## src/rtl/bc_pkg.sv

```systemverilog
// Shared types and constants for the station barcode receiver.
// Imported by barcode_rcv; the synchroniser needs nothing from here.
package bc_pkg;

  typedef enum logic [1:0] {
    IDLE,
    START,
    WAIT_FALL,
    SAMPLE
  } bc_state_t;

  localparam int         ID_BITS   = 8;
  localparam logic [1:0] VALID_TOP = 2'b00;

endpackage

```

## src/rtl/bc_sync.sv

```systemverilog
// Two-flop synchroniser for the asynchronous BC pin plus one delay flop for
// edge detection. Everything presets high so reset never fakes a falling edge.
module bc_sync (
  input  logic clk,
  input  logic rst_n,
  input  logic BC,
  output logic BC_s,
  output logic fall,
  output logic rise
);

  logic bc_meta;
  logic BC_d;

  // NOTE: sequential state uses non-blocking assignments so every flop samples
  // the pre-edge value of its neighbour; blocking here would collapse the chain.
  always_ff @(posedge clk) begin
    if (!rst_n) begin
      bc_meta <= 1'b1;
      BC_s    <= 1'b1;
      BC_d    <= 1'b1;
    end else begin
      bc_meta <= BC;
      BC_s    <= bc_meta;
      BC_d    <= BC_s;
    end
  end

  assign fall = BC_d & ~BC_s;
  assign rise = ~BC_d & BC_s;

endmodule

```

## src/rtl/barcode_rcv.sv

```systemverilog
// Barcode receiver: measures the bit period from the start bit, samples eight
// data bits MSB first and presents a validated station ID with a sticky flag.
module barcode_rcv
  import bc_pkg::*;
#(
  parameter int CNT_W    = 22,
  parameter int MIN_T    = 4,
  parameter int TO_SHIFT = 2
) (
  input  logic               clk,
  input  logic               rst_n,
  input  logic               BC,
  input  logic               clr_ID_vld,
  output logic [ID_BITS-1:0] ID,
  output logic               ID_vld,
  output logic               frm_err
);

  // The between-bit timeout is T << TO_SHIFT, so the shared counter is widened
  // to hold it without truncation; START still aborts at the CNT_W all-ones.
  localparam int TO_W = CNT_W + TO_SHIFT;
  localparam logic [TO_W-1:0] CNT_MAX = {{TO_SHIFT{1'b0}}, {CNT_W{1'b1}}};
  localparam logic [TO_W-1:0] MIN_CNT = TO_W'(MIN_T);
  localparam logic [TO_W-1:0] CNT_ONE = TO_W'(1);

  logic BC_s, fall, rise;

  bc_sync u_sync (
    .clk  (clk),
    .rst_n(rst_n),
    .BC   (BC),
    .BC_s (BC_s),
    .fall (fall),
    .rise (rise)
  );

  bc_state_t          state, state_nxt;
  logic [TO_W-1:0]    cnt, cnt_nxt;
  logic [CNT_W-1:0]   t_per, t_nxt;
  logic [3:0]         bit_cnt, bit_cnt_nxt;
  logic [ID_BITS-1:0] shft, shft_nxt;
  logic               eval_pend, eval_nxt;
  logic               err_nxt;
  logic [TO_W-1:0]    t_ext;
  logic [TO_W-1:0]    t_limit;
  logic               frame_ok;

  assign t_ext    = {{TO_SHIFT{1'b0}}, t_per};
  assign t_limit  = t_ext << TO_SHIFT;
  assign frame_ok = (shft[ID_BITS-1 -: 2] == VALID_TOP);

  always_ff @(posedge clk) begin
    if (!rst_n) begin
      state     <= IDLE;
      cnt       <= '0;
      t_per     <= '0;
      bit_cnt   <= '0;
      shft      <= '0;
      eval_pend <= 1'b0;
    end else begin
      state     <= state_nxt;
      cnt       <= cnt_nxt;
      t_per     <= t_nxt;
      bit_cnt   <= bit_cnt_nxt;
      shft      <= shft_nxt;
      eval_pend <= eval_nxt;
    end
  end

  // NOTE: every signal driven here gets a default before the case statement;
  // a path that skips an assignment would otherwise infer a latch.
  always_comb begin
    state_nxt   = state;
    cnt_nxt     = cnt;
    t_nxt       = t_per;
    bit_cnt_nxt = bit_cnt;
    shft_nxt    = shft;
    eval_nxt    = 1'b0;
    err_nxt     = 1'b0;

    unique case (state)
      IDLE: begin
        if (fall) begin
          cnt_nxt     = CNT_ONE;
          bit_cnt_nxt = '0;
          state_nxt   = START;
        end
      end

      START: begin
        if (rise) begin
          if (cnt < MIN_CNT) begin
            err_nxt   = 1'b1;
            state_nxt = IDLE;
          end else begin
            t_nxt     = cnt[CNT_W-1:0];
            cnt_nxt   = '0;
            state_nxt = WAIT_FALL;
          end
        end else if (cnt == CNT_MAX) begin
          err_nxt   = 1'b1;
          state_nxt = IDLE;
        end else if (!BC_s) begin
          cnt_nxt = cnt + CNT_ONE;
        end
      end

      WAIT_FALL: begin
        if (fall) begin
          cnt_nxt   = CNT_ONE;
          state_nxt = SAMPLE;
        end else if (cnt == t_limit) begin
          err_nxt   = 1'b1;
          state_nxt = IDLE;
        end else begin
          cnt_nxt = cnt + CNT_ONE;
        end
      end

      SAMPLE: begin
        // One period T after the falling edge a '1' is already high again
        // (low T/2) while a '0' is still low (low 3T/2).
        if (cnt == t_ext) begin
          shft_nxt    = {shft[ID_BITS-2:0], BC_s};
          bit_cnt_nxt = bit_cnt + 4'd1;
          if (bit_cnt == 4'd7) begin
            eval_nxt  = 1'b1;
            state_nxt = IDLE;
          end else begin
            cnt_nxt   = '0;
            state_nxt = WAIT_FALL;
          end
        end else begin
          cnt_nxt = cnt + CNT_ONE;
        end
      end

      default: state_nxt = IDLE;
    endcase
  end

  // Evaluation runs while the FSM is already back in IDLE, so a new start
  // bit can be accepted in the same clock.
  always_ff @(posedge clk) begin
    if (!rst_n) begin
      ID      <= '0;
      ID_vld  <= 1'b0;
      frm_err <= 1'b0;
    end else begin
      frm_err <= err_nxt | (eval_pend & ~frame_ok);
      if (eval_pend && frame_ok) begin
        ID     <= shft;
        ID_vld <= 1'b1;
      end else if (clr_ID_vld) begin
        ID_vld <= 1'b0;
      end
    end
  end

endmodule

```

## config.mk

```make
export PLATFORM = asap7
export DESIGN_NAME = barcode_rcv
export DESIGN_NICKNAME = d
export VERILOG_FILES = /design/src/rtl/bc_pkg.sv /design/src/rtl/bc_sync.sv /design/src/rtl/barcode_rcv.sv
export SDC_FILE = /design/constraint.sdc
export NUM_CORES = 1
export LEC_CHECK = 0
export ABC_AREA = 1
export BUFFER_PORTS_ARGS = -buffer_cell BUFx4_ASAP7_75t_R
export CAP_MARGIN = 20
export CORE_UTILIZATION = 45
export CORNER = WC
export DETAILED_ROUTE_END_ITERATION = 7
export HOLD_SLACK_MARGIN = 5.0
export SYNTH_ARGS = -nofsm -noshare
export SYNTH_HDL_FRONTEND = slang
export SYNTH_SLANG_ARGS = --single-unit
```

## constraint.sdc

```tcl
# times in ps, capacitances in fF
create_clock -name clk -period 710 [get_ports clk]
set_clock_uncertainty 15 [all_clocks]
set_input_delay 142 -clock clk [delete_from_list [all_inputs] [get_ports clk]]
set_output_delay 142 -clock clk [all_outputs]
set_load 2 [all_outputs]
```

# Word-level counts from Yosys, hierarchy flattened
# Index checks and enable logic that the tools add are counted.
[word_totals]
out_inout_bits = 10
wordCells = 81
in_bits = 4
reg_bits = 74
[op_classes]
reduce_logical = 11
eq_ne = 16
bitwise_logic = 8
order_cmp = 1
addsub = 2
mux = 31
[op_table]
columns = ["operator", "n"]
rows = [
  ["$mux 24", 9],
  ["$pmux 24 s4", 1],
  ["$add 24x1->24 const B", 1],
  ["$eq 24x22->1", 1],
  ["$eq 24x22->1 const B", 1],
  ["$eq 24x24->1", 1],
  ["$lt 24x3->1 const B", 1],
  ["$ne 3x3->1 const B", 7],
  ["$mux 2", 8],
  ["$reduce_and 3->1", 3],
  ["$mux 1", 8],
  ["$mux 4", 2],
  ["$pmux 2 s4", 1],
  ["$pmux 4 s2", 1],
  ["$reduce_and 6->1", 1],
  ["$add 4x1->4 const B", 1],
  ["$eq 2x2->1 const B", 2],
  ["$eq 4x3->1 const B", 1],
  ["$logic_not 2->1", 2],
  ["$ne 2x2->1 const B", 2],
  ["$not 1->1", 4],
  ["$reduce_and 4->1", 1],
  ["$reduce_bool 2->1", 2],
  ["$and 1x1->1", 3],
  ["5 further kinds", 5],
]

# Longest topological paths before layout
# Gate-level depths: netlist (run 1).
[logic_depth]
word_depth = 5
ltp_mapped = 13
depth_no_buf = 11

# By module
# Synthesis (run 1) repeated with hierarchy kept, for this count alone.
[hier_totals]
hier_cells = 669
hier_area_um2 = 82.042
[modules_own_cells]
columns = ["mod", "area_per_inst_um2", "cells_each", "seq_area_each_um2", "instances"]
rows = [
  ["barcode_rcv", 80.496, 658, 20.704, 1],
  ["bc_sync", 1.545, 11, 0.875, 1],
]

# Worst setup path after synthesis (run 1)
# Ideal clock, no wire load.
[synth_timing]
path_kind = "register -> register"
from = "reg cnt[0]"
to = "reg cnt[18]"
period_less_slack_ps = 523.9
setup_time_ps = 29.9
slack_ps = 186.1
n_path_buf = 1
t_required_ps = 665.1
stages_incl_launch_ff = 12
t_arrival_ps = 479.0
cell_sequence = "DFFHQNx1 -> NOR2x1 -> NAND2x2 -> NOR2x2 -> NAND2x1 -> NOR2x1 -> NAND2x1 -> AOI21x1 -> NOR2x2 -> BUFx3 -> NAND3x1 -> AOI21x1"
[synth_via]
elab_chain_len = 5
word_cells_on_any_way = 17
classes_between = "add/sub (1); order compare (1); eq/ne (7); mux (7); reduce/logical (1)"
[synth_rtl]
columns = ["element", "line", "rtl"]
rows = [
  ["from (decl)", "barcode_rcv.sv:38", "logic [TO_W-1:0] cnt, cnt_nxt;"],
  ["from (signal assigned)", "barcode_rcv.sv:62", "cnt <= cnt_nxt;"],
  ["$add 24x1->24", "barcode_rcv.sv:104, barcode_rcv.sv:116, barcode_rcv.sv:134", ""],
  ["$mux 24", "barcode_rcv.sv:103", "end else if (!BC_s) begin"],
  ["$mux 24", "barcode_rcv.sv:100", "end else if (cnt == CNT_MAX) begin"],
  ["$mux 24", "barcode_rcv.sv:91", "if (rise) begin"],
  ["$pmux 24 s4", "barcode_rcv.sv:81", "unique case (state)"],
]
# Several ways; a longest one is shown, not always the timed one. The select of a mux whose other input is x is not followed.
# A chain may end at the register's enable or synchronous reset.

# Worst setup path after layout (run 1)
[layout_timing]
from = "reg cnt[4]"
to = "reg cnt[7]"
# Same word-level chain as after synthesis.

==> impl_metrics.csv, run 1 <==
group,metric,value,unit
global_routing,grt_start_max_net_pins,45,
cts,clkTransAtPathRegs,38,ps
drt,post_drt_via_cell_ratio,6.86,
synth,synthMostInstantiatedCell,"INVx1_ASAP7_75t_R",
cts,cts_hold_buffers,0,
worst_setup_path,timing.critical_path.from_type,"flop",
drt,dr_wl_m4,84,um
global_routing,grt_first_pass_wirelength,2.58,mm
power,total_power,0.000199,W
synth,netlist_top_cells_count,"98 x INVx1_ASAP7_75t_R, 87 x NAND2x1_ASAP7_75t_R, 74 x DFFHQNx1_ASAP7_75t_R, 69 x NOR2x1_ASAP7_75t_R, 56 x AOI21x1_ASAP7_75t_R",
synth,ys.flop_type,"DFFHQNx1_ASAP7_75t_R",
synth,seq_area_frac_synth,0.252,
cts,cts_post_setup_buffers_inserted,0,
cts,tritoncts.num_buffers,9,
cts,numClockSinks,74,
drt,antenna_violating_nets_post_route,0,
cts,ctsResizeCount,0,
placement,post-place-cells,768,
floorplan,core.rowCount,50,
floorplan,fp.dieW,15.8,um
synth,synth.top_cell.area_share,0.252,
sta,fin_hold_ws,56.1,ps
sta,drv_slew,0,
power,power.leakage,1180,nW
worst_setup_path,crit_path_end_kind,"flop",
placement,place.port_buffers,13,
finish,number_of_nets_in_the_finished_design,683,
sta,post-route-min-period,636,ps
drt,drt-initial-drc-count,174,
cts,tritoncts_clock_tree,"done",
placement,place_congestion,0.567,
cts,clock_latency,96,ps
global_routing,first_global_vias,5100,
outcome,outcome,"completed",
drt,dr.pass1.iters,4,
cts,clockBufferDepth,2,
synth,netlist-cell-type-count,36,
synth,yosys_register_bits,74,
drt,m3RoutedLength,830,um
drt,remaining_routing_drc_violations,0,
sta,max_slew_margin,0.257,
sta,grt_setup_unrepaired,"no",
floorplan,die_h,15.8,um
placement,dpl_wire_length,1.21,mm
floorplan,placeableCoreArea,185,sq um
synth,post-synth-top-area-cell,"DFFHQNx1_ASAP7_75t_R",
synth,postSynth.asyncResetShare,0,
synth,synth_top_cells_by_area,"DFFHQNx1_ASAP7_75t_R 25%, NAND2x1_ASAP7_75t_R 8.9%, XOR2x2_ASAP7_75t_R 8.2%",
sta,max_freq,1570,MHz
min_path,worst_hold_path_type,"flop to flop",
drt,route.final.wire_length,1.62,mm
worst_setup_path,worst-endpoint-arrival,691,ps
sta,min_period_over_period,0.895,
synth,mappedNetlistArea,85.5,sq um
drt,wl_m2,689,um
synth,post_syn_instances,714,
floorplan,dieArea,249,sq um
sta,totalNegativeSetupSlack,0,ps
finish,antennaDiodeCount,0,
power,worst_ir_drop_vdd,0.936,mV
finish,layout-drive-gt1-share,0.251,
global_routing,grt_overflow_total,0,
finish,post_layout_nonfiller_instances,784,
worst_setup_path,worst-setup-path-type,"flop to flop",
drt,wire_per_inst,2.07,um
cts,cts_root_buf,"BUFx4_ASAP7_75t_R",
drt,via_count,5378,
flow_run,maxCapViolCount,0,
floorplan,initial_core_util,0.462,
worst_setup_path,cp_max_fo,16,
sta,timing.final.hold_violations,0,
sta,setup-violations-final,0,
floorplan,num_io_pins,14,
worst_setup_path,required,766,ps
sta,max_slew.worst_pin.slew,238,ps
finish,syn_to_final_growth,1.65,%
global_routing,track_usage,0.0824,
synth,yosysWarnings,1,
finish,n_fill_cell,949,
synth,syn-num-nets,718,
cts,ctsHtreeMaxLevel,3,
synth,synth.avg_cell_area,0.120,sq um
power,cellPowerDensity,2290,nW/um^2
stage by stage:
stage	worst slack [ps]	utilization	instance area [sq um]
floorplan	186	-	85.5
global placement	87.4	0.457	84.5
detailed placement	84.3	0.457	84.5
CTS	77.0	0.470	87.0
global route	45.8	0.470	87.0
finish	74.4	0.470	87.0
metal layers:
layer	vias to the layer above	share of wire	GRT usage
M2	3031	0.43	0.193
M1	2165	-	-
M5	0	0.0093	0.0139
M6	0	0	0
M4	14	0.052	0.0183
M3	168	0.51	0.173
M7	-	0	0
area by class of cell:
cell class | count | area [sq um] | area share
clock buffers | 14 | 2.19 | 0.0252
clock inverters | 2 | 0.233 | 0.00268
inverters | 99 | 4.42 | 0.0508
multi-input cells | 467 | 53.0 | 0.610
flip-flops and latches | 74 | 21.6 | 0.248
well taps | 100 | 2.92 | 0.0335
repair buffers | 28 | 2.60 | 0.0298
worst max-delay path: stages (launching register included):
cell	delay, ps
DFFHQNx1_ASAP7_75t_R	138
NOR2x1_ASAP7_75t_R	54
NAND2x1_ASAP7_75t_R	50
NOR2x2_ASAP7_75t_R	38
NAND2x1_ASAP7_75t_R	32
NOR2x1_ASAP7_75t_R	28
NAND2x1_ASAP7_75t_R	35
AOI21x1_ASAP7_75t_R	30
NOR2x2_ASAP7_75t_R	62
BUFx6f_ASAP7_75t_R	67
NAND3x1_ASAP7_75t_R	25
AOI21x1_ASAP7_75t_R	21
cell usage in the layout, fill, tap and decap left out, types with 6 or more instances in the layout:
cell and n:
AOI21x1_ASAP7_75t_R 56, OA21x2_ASAP7_75t_R 18, OR3x1_ASAP7_75t_R 6, OAI21x1_ASAP7_75t_R 33, INVx1_ASAP7_75t_R 97, AO21x1_ASAP7_75t_R 7, AO22x1_ASAP7_75t_R 10, NOR2x1_ASAP7_75t_R 69
BUFx4_ASAP7_75t_R 22, AND2x2_ASAP7_75t_R 20, XOR2x1_ASAP7_75t_R 6, XOR2x2_ASAP7_75t_R 44, AND3x1_ASAP7_75t_R 15, NAND3x1_ASAP7_75t_R 35, BUFx2_ASAP7_75t_R 10, DFFHQNx1_ASAP7_75t_R 74
NAND2x1_ASAP7_75t_R 87, OA211x2_ASAP7_75t_R 30
flip-flops by register name, indices dropped and copies added (netlist names):
| signal | flops |
|---|---|
| cnt | 24 |
| t_per | 22 |
| ID | 8 |
| shft | 8 |
| bit_cnt | 4 |
| state | 2 |
| ID_vld | 1 |
| eval_pend | 1 |
| frm_err | 1 |
| u_sync.BC_d | 1 |
| u_sync.BC_s | 1 |
| u_sync.bc_meta | 1 |
final timing paths:
kind / cells past startpoint / slack (ps) / start / end
worst max register to register: 11 / 74 / cnt[4]$_SDFFE_PN0P_ / cnt[7]$_SDFFE_PN0P_
worst min-delay path: 1 / 56 / u_sync.bc_meta$_SDFF_PN1_ / u_sync.BC_s$_SDFF_PN1_
worst min register to register: 1 / 56 / u_sync.bc_meta$_SDFF_PN1_ / u_sync.BC_s$_SDFF_PN1_
worst max-delay path: 11 / 74 / cnt[4]$_SDFFE_PN0P_ / cnt[7]$_SDFFE_PN0P_
logic make-up after synthesis:
kind of cell | Yosys count | share of synthesized area
simple gates | 253 | 0.299
compound gates | 157 | 0.212
buf+inv | 173 | 0.128
xor+xnor | 57 | 0.109
flops | 74 | 0.252
where the power goes:
| part | switching [W] | internal (W) |
|---|---|---|
| clock network | 0.0000380 | 0.0000493 |
| logic | 0.00000955 | 0.00000345 |
| registers | 0.000000616 | 0.0000970 |
| total | 0.0000482 | 0.000150 |
Power figures use the tool's default switching activity.
==> run 2, diff against run 1 <==
--- a/config.mk
+++ b/config.mk
@@ -5,13 +5,14 @@
 export SDC_FILE = /design/constraint.sdc
 export NUM_CORES = 1
 export LEC_CHECK = 0
-export ABC_AREA = 1
 export BUFFER_PORTS_ARGS = -buffer_cell BUFx4_ASAP7_75t_R
 export CAP_MARGIN = 20
-export CORE_UTILIZATION = 45
+export CORE_UTILIZATION = 53
 export CORNER = WC
 export DETAILED_ROUTE_END_ITERATION = 7
 export HOLD_SLACK_MARGIN = 5.0
+export PLACE_DENSITY = 0.72
+export SLEW_MARGIN = 10
 export SYNTH_ARGS = -nofsm -noshare
 export SYNTH_HDL_FRONTEND = slang
 export SYNTH_SLANG_ARGS = --single-unit
==> impl_metrics.csv, run 2 <==
group,metric,value,unit
cts,cts_post_setup_buffers_inserted,0,
synth,synth.avg_cell_area,0.129,sq um
floorplan,die_h,13.3,um
synth,syn-num-nets,526,
power,cellPowerDensity,2570,nW/um^2
drt,dr.pass1.iters,4,
drt,route.final.wire_length,1.24,mm
finish,biggestRegsByFlops,"cnt (24), t_per (22)",
synth,netlist_top_cells_count,"74 x DFFHQNx1_ASAP7_75t_R, 56 x INVx1_ASAP7_75t_R, 52 x BUFx2_ASAP7_75t_R, 45 x NAND2x1_ASAP7_75t_R, 36 x XOR2x2_ASAP7_75t_R",
power,power.share.sequential,0.567,
worst_setup_path,r2r-start,"cnt[16]$_SDFFE_PN0P_",
cts,clockBufferDepth,2,
worst_setup_path,worst-r2r-cell-count,7,
drt,wire_per_inst,2.18,um
cts,clock_latency,94,ps
cts,ctsResizeCount,0,
finish,layout-drive-gt1-share,0.381,
worst_setup_path,worst-endpoint-arrival,718,ps
finish,final_design_area_no_fill,66.9,sq um
outcome,outcome,"completed",
cts,clkTransAtPathRegs,38,ps
power,power.leakage,951,nW
power,portion_of_total_power_attributed_to_the_clock_network,0.378,
sta,totalNegativeSetupSlack,0,ps
worst_setup_path,critPathMaxStageDelay,122,ps
global_routing,first_global_vias,3936,
worst_setup_path,timing.critical_path.depth,7,
finish,n_fill_cell,636,
worst_setup_path,crit_path_end_kind,"flop",
flow_run,maxCapViolCount,0,
worst_setup_path,cp_max_fo,24,
placement,place_congestion,0.603,
worst_setup_path,worst-setup-path-type,"flop to flop",
drt,m3RoutedLength,625,um
global_routing,grt_overflow_total,0,
synth,postSynth.asyncResetShare,0,
floorplan,initial_core_util,0.541,
drt,remaining_routing_drc_violations,0,
min_path,worst_hold_path_type,"flop to flop",
sta,timing.final.hold_violations,0,
sta,post-route-min-period,661,ps
power,internal_power,0.000130,W
placement,post_dp_cell_area,65.2,sq um
worst_setup_path,crit-reg2reg-capture,"cnt[8]$_SDFFE_PN0P_",
power,p_comb_frac,0.055,
worst_setup_path,dominant_delay_contributor_by_cell_family_on_the_critical_path,"simple AND/OR/NAND/NOR gates",
drt,wl_m2,487,um
placement,dpl_wire_length,896,um
sta,max_slew_margin,0.415,
floorplan,num_io_pins,14,
floorplan,dieArea,176,sq um
sta,setup-violations-final,0,
finish,largest_register_ff_count,24,
synth,synth_top_cells_by_area,"DFFHQNx1_ASAP7_75t_R 32%, XOR2x2_ASAP7_75t_R 8.6%, NAND2x1_ASAP7_75t_R 5.9%",
finish,syn_to_final_growth,-0.498,%
drt,via_count,4338,
finish,post_layout_nonfiller_instances,568,
finish,antennaDiodeCount,0,
worst_setup_path,setup.reg_to_reg.worst_slack,49,ps
sta,fin_hold_ws,53.2,ps
floorplan,core.rowCount,41,
cts,cts_hold_buffers,0,
synth,yosys_register_bits,74,
finish,number_of_nets_in_the_finished_design,485,
global_routing,track_usage,0.0876,
worst_setup_path,path_buf_inv,1,
worst_setup_path,timing.critical_path.from_type,"flop",
placement,place.port_buffers,13,
sta,drv_slew,0,
worst_setup_path,required,767,ps
synth,post-synth-top-area-cell,"DFFHQNx1_ASAP7_75t_R",
synth,post_syn_instances,522,
drt,top_layer,"M5",
worst_setup_path,worstPathCellList,"INVx1 -> AO22x1 -> OR5x1 -> OR5x2 -> NAND3x2 -> AO211x2 -> OA211x2",
floorplan,placeableCoreArea,124,sq um
drt,post_drt_via_cell_ratio,7.64,
sta,grt_setup_unrepaired,"no",
min_path,whs_path_depth,1,
synth,netlist-cell-type-count,39,
power,swShare,0.238,
min_path,whs_endpoint,"u_sync.BC_s$_SDFF_PN1_",
sta,max_freq,1510,MHz
drt,drt-initial-drc-count,174,
cts,numClockSinks,74,
synth,mappedNetlistArea,67.3,sq um
cts,ctsHtreeMaxLevel,3,
synth,seq_area_frac_synth,0.321,
global_routing,grt_start_max_net_pins,39,
finish,mostFrequentLayoutCell,"DFFHQNx1_ASAP7_75t_R",
sta,min_period_over_period,0.931,
finish,mostFrequentLayoutCells,"74 x DFFHQNx1_ASAP7_75t_R, 56 x INVx1_ASAP7_75t_R, 45 x NAND2x1_ASAP7_75t_R",
synth,yosysWarnings,1,
drt,dr_wl_m4,99,um
synth,synth.top_cell.area_share,0.321,
floorplan,fp.dieW,13.3,um
finish,regMostFlops,"cnt",
synth,ys.flop_type,"DFFHQNx1_ASAP7_75t_R",
cts,cts_root_buf,"BUFx4_ASAP7_75t_R",
synth,synthMostInstantiatedCell,"DFFHQNx1_ASAP7_75t_R",
power,worst_ir_drop_vdd,2.04,mV
min_path,hold_start,"u_sync.bc_meta$_SDFF_PN1_",
power,total_power,0.000172,W
worst_setup_path,critPathSlowestCell,"DFFHQNx1_ASAP7_75t_R",
cts,tritoncts_clock_tree,"done",
sta,max_slew.worst_pin.slew,187,ps
cts,tritoncts.num_buffers,9,
global_routing,grt_first_pass_wirelength,1.99,mm
placement,post-place-cells,552,
power,power.net_switching,0.0000409,W
drt,antenna_violating_nets_post_route,0,
-- run 2: cell types whose count changed in the layout (fill, tap and decap cells not counted), moves of 12 or more --
cell                 before  now
AO32x1_ASAP7_75t_R        0   16
NOR2x1_ASAP7_75t_R       69   17
AO211x2_ASAP7_75t_R       0   12
NAND3x1_ASAP7_75t_R      35    1
INVx1_ASAP7_75t_R        97   56
AOI21x1_ASAP7_75t_R      56    4
NAND2x1_ASAP7_75t_R      87   45
OAI21x1_ASAP7_75t_R      33    1
-- run 2: worst max path at each step --
stage	from	to	slack, ps
floorplan	cnt[2]$_SDFFE_PN0P_	cnt[5]$_SDFFE_PN0P_	48
finish	cnt[16]$_SDFFE_PN0P_	cnt[8]$_SDFFE_PN0P_	49
global route	cnt[16]$_SDFFE_PN0P_	cnt[8]$_SDFFE_PN0P_	36
global placement	cnt[3]$_SDFFE_PN0P_	cnt[8]$_SDFFE_PN0P_	71
detailed placement	cnt[2]$_SDFFE_PN0P_	cnt[8]$_SDFFE_PN0P_	64
CTS	cnt[3]$_SDFFE_PN0P_	cnt[8]$_SDFFE_PN0P_	59
-- run 2: cell families after synthesis --
| logic type | after synthesis | share of synthesized area |
|---|---|---|
| AND/OR/NAND/NOR | 175 | 0.251 |
| buffers and inverters | 135 | 0.138 |
| AO/OA/AOI/OAI | 101 | 0.202 |
| flip-flops | 74 | 0.321 |
| XOR/XNOR | 37 | 0.0882 |
-- run 2: layout make-up --
cell class / instances / area [sq um] / share of cell area
inverter: 56 / 2.45 / 0.0366
multi-input combinational: 313 / 36.4 / 0.544
timing repair buffer: 27 / 2.35 / 0.0351
tap: 82 / 2.39 / 0.0357
clock buffer: 11 / 1.33 / 0.0198
clock inverter: 5 / 0.423 / 0.00632
sequential: 74 / 21.6 / 0.322
-- run 2: metrics by stage --
step,worst slack (ps),utilization
floorplan,48.4,-
global placement,70.7,0.524
detailed placement,64.1,0.524
CTS,58.5,0.538
global route,35.7,0.538
finish,49.2,0.538
-- run 2: metal layers --
metal,global-route usage,vias up
M5,0.0270,0
M4,0.0173,25
M7,0,-
M3,0.177,258
M6,0,0
M1,-,1693
M2,0.206,2362
-- run 2: power by group through the flow --
| stage | logic [W] | clock network [W] | registers, W |
|---|---|---|---|
| global placement | 0.00000927 | 0 | 0.000102 |
| floorplan | 0.00000899 | 0 | 0.000101 |
| global route | 0.00000984 | 0.0000693 | 0.0000974 |
| CTS | 0.00000938 | 0.0000664 | 0.0000975 |
| finish | 0.00000943 | 0.0000651 | 0.0000975 |
| detailed placement | 0.00000934 | 0 | 0.000102 |
==> run 3, diff against run 2 <==
==> constraint.sdc (replaced) <==
# times in ps, capacitances in fF
create_clock -name clk -period 710 [get_ports clk]
set_clock_uncertainty 15 [all_clocks]
set_input_delay 35.5 -clock clk [delete_from_list [all_inputs] [get_ports clk]]
set_output_delay 35.5 -clock clk [all_outputs]
set_load 2 [all_outputs]
==> impl_metrics.csv, run 3 (same netlist as run 2, synthesis figures left out) <==
group,metric,value,unit
drt,drt-initial-drc-count,122,
worst_setup_path,cp_max_fo,24,
cts,ctsResizeCount,0,
flow_run,maxCapViolCount,0,
cts,clock_latency,93,ps
drt,antenna_violating_nets_post_route,0,
placement,dpl_wire_length,871,um
cts,clkTransAtPathRegs,34,ps
sta,setup-violations-final,0,
worst_setup_path,worst-setup-path-type,"flop to flop",
cts,numClockSinks,74,
finish,postLayoutCoreUtil,0.541,
floorplan,initial_core_util,0.541,
drt,wire_per_inst,2.19,um
worst_setup_path,critPathMaxStageDelay,121,ps
floorplan,num_io_pins,14,
finish,mostFrequentLayoutCells,"74 x DFFHQNx1_ASAP7_75t_R, 56 x INVx1_ASAP7_75t_R, 45 x NAND2x1_ASAP7_75t_R",
floorplan,core.rowCount,41,
sta,max_slew.worst_pin.slew,185,ps
cts,cts_root_buf,"BUFx4_ASAP7_75t_R",
floorplan,fp.dieW,13.3,um
finish,antennaDiodeCount,0,
finish,layout-drive-gt1-share,0.379,
drt,post_drt_via_cell_ratio,7.61,
finish,final_design_area_no_fill,67.2,sq um
power,worst_ir_drop_vdd,1.77,mV
floorplan,dieArea,176,sq um
placement,place.port_buffers,13,
sta,grt_setup_unrepaired,"no",
worst_setup_path,worst-endpoint-arrival,716,ps
power,total_power,0.000181,W
outcome,outcome,"completed",
drt,route.final.wire_length,1.24,mm
cts,ctsHtreeMaxLevel,3,
power,cellPowerDensity,2690,nW/um^2
finish,syn_to_final_growth,-0.0431,%
finish,largest_register_ff_count,24,
worst_setup_path,crit_path_end_kind,"flop",
global_routing,grt_start_max_net_pins,75,
drt,dr.pass1.iters,4,
floorplan,die_h,13.3,um
finish,biggestRegsByFlops,"cnt (24), t_per (22)",
sta,finalWorstSetupSlack,51.2,ps
min_path,worst_hold_path_type,"input pin to flop",
finish,mostFrequentLayoutCell,"DFFHQNx1_ASAP7_75t_R",
floorplan,placeableCoreArea,124,sq um
sta,max_slew_margin,0.421,
cts,tritoncts_clock_tree,"done",
global_routing,first_global_vias,3992,
drt,remaining_routing_drc_violations,0,
finish,number_of_nets_in_the_finished_design,485,
drt,via_count,4315,
cts,tritoncts.num_buffers,9,
worst_setup_path,critPathSlowestCell,"DFFHQNx1_ASAP7_75t_R",
drt,dr_wl_m4,93,um
sta,timing.final.hold_violations,0,
sta,post-route-min-period,659,ps
placement,place_congestion,0.592,
sta,drv_slew,0,
sta,totalNegativeSetupSlack,0,ps
finish,regMostFlops,"cnt",
worst_setup_path,worstPathCellList,"INVx1 -> AO22x1 -> OR5x1 -> OR5x2 -> NAND3x2 -> AO211x2 -> OA211x2",
global_routing,grt_first_pass_wirelength,1.99,mm
drt,wl_m2,498,um
power,power.leakage,958,nW
global_routing,track_usage,0.0877,
sta,min_period_over_period,0.928,
placement,dp_slack,59.5,ps
placement,post_dp_cell_area,65.0,sq um
drt,m3RoutedLength,632,um
sta,max_freq,1520,MHz
worst_setup_path,timing.critical_path.from_type,"flop",
global_routing,grt_overflow_total,0,
worst_setup_path,required,767,ps
cts,clockBufferDepth,2,
==> run 3: area by class of cell <==
type	instances	area, sq um
Clock buffer	15	1.98
Fill cell	640	57.1
Inverter	56	2.45
Multi-Input combinational cell	313	36.4
Sequential cell	74	21.6
Tap cell	82	2.39
Timing Repair Buffer	27	2.42
==> run 3: final timing paths <==
| check | startpoint | to | slack, ps | depth (start not counted) |
|---|---|---|---|---|
| worst min-delay path | rst_n | u_sync.BC_s$_SDFF_PN1_ | 18 | 2 |
| worst max-delay path | cnt[16]$_SDFFE_PN0P_ | cnt[8]$_SDFFE_PN0P_ | 51 | 7 |
| worst max register to register | cnt[16]$_SDFFE_PN0P_ | cnt[8]$_SDFFE_PN0P_ | 51 | 7 |
| worst min register to register | u_sync.bc_meta$_SDFF_PN1_ | u_sync.BC_s$_SDFF_PN1_ | 54 | 1 |
==> run 3: worst max-delay path, delay by kind of cell (launching register included) <==
kind	cells	cell delay, ps
DFF	1	121
buffers and inverters	1	56
and+or+nand+nor	3	272
AOI/OAI and AO/OA	3	171
==> run 3: report_power, final <==
part,internal (W),switching [W]
sequential,0.0000971,0.000000440
clock,0.0000412,0.0000322
combinational,0.00000349,0.00000533
==> run 3: metal layers <==
layer  vias to the layer above  global-route usage  share of wire
M7                           -                   0              0
M3                         197               0.181           0.51
M5                           0              0.0170          0.013
M2                        2407               0.202           0.40
M4                          19              0.0265          0.075
M1                        1692                   -              -
M6                           0                   0              0
==> run 3: per-stage QoR <==
stage,hold slack (ps),instances
after floorplan,36.9,522
after global placement,52.7,548
after detailed placement,53.5,548
after CTS,17.6,567
after global routing,17.0,567
final,17.9,567
==> run 3: timing repair <==
action / in CTS / in global routing
endpoints found under the hold margin: 2 / 0
setup buffers: 0 / 0
hold buffers: 4 / 0
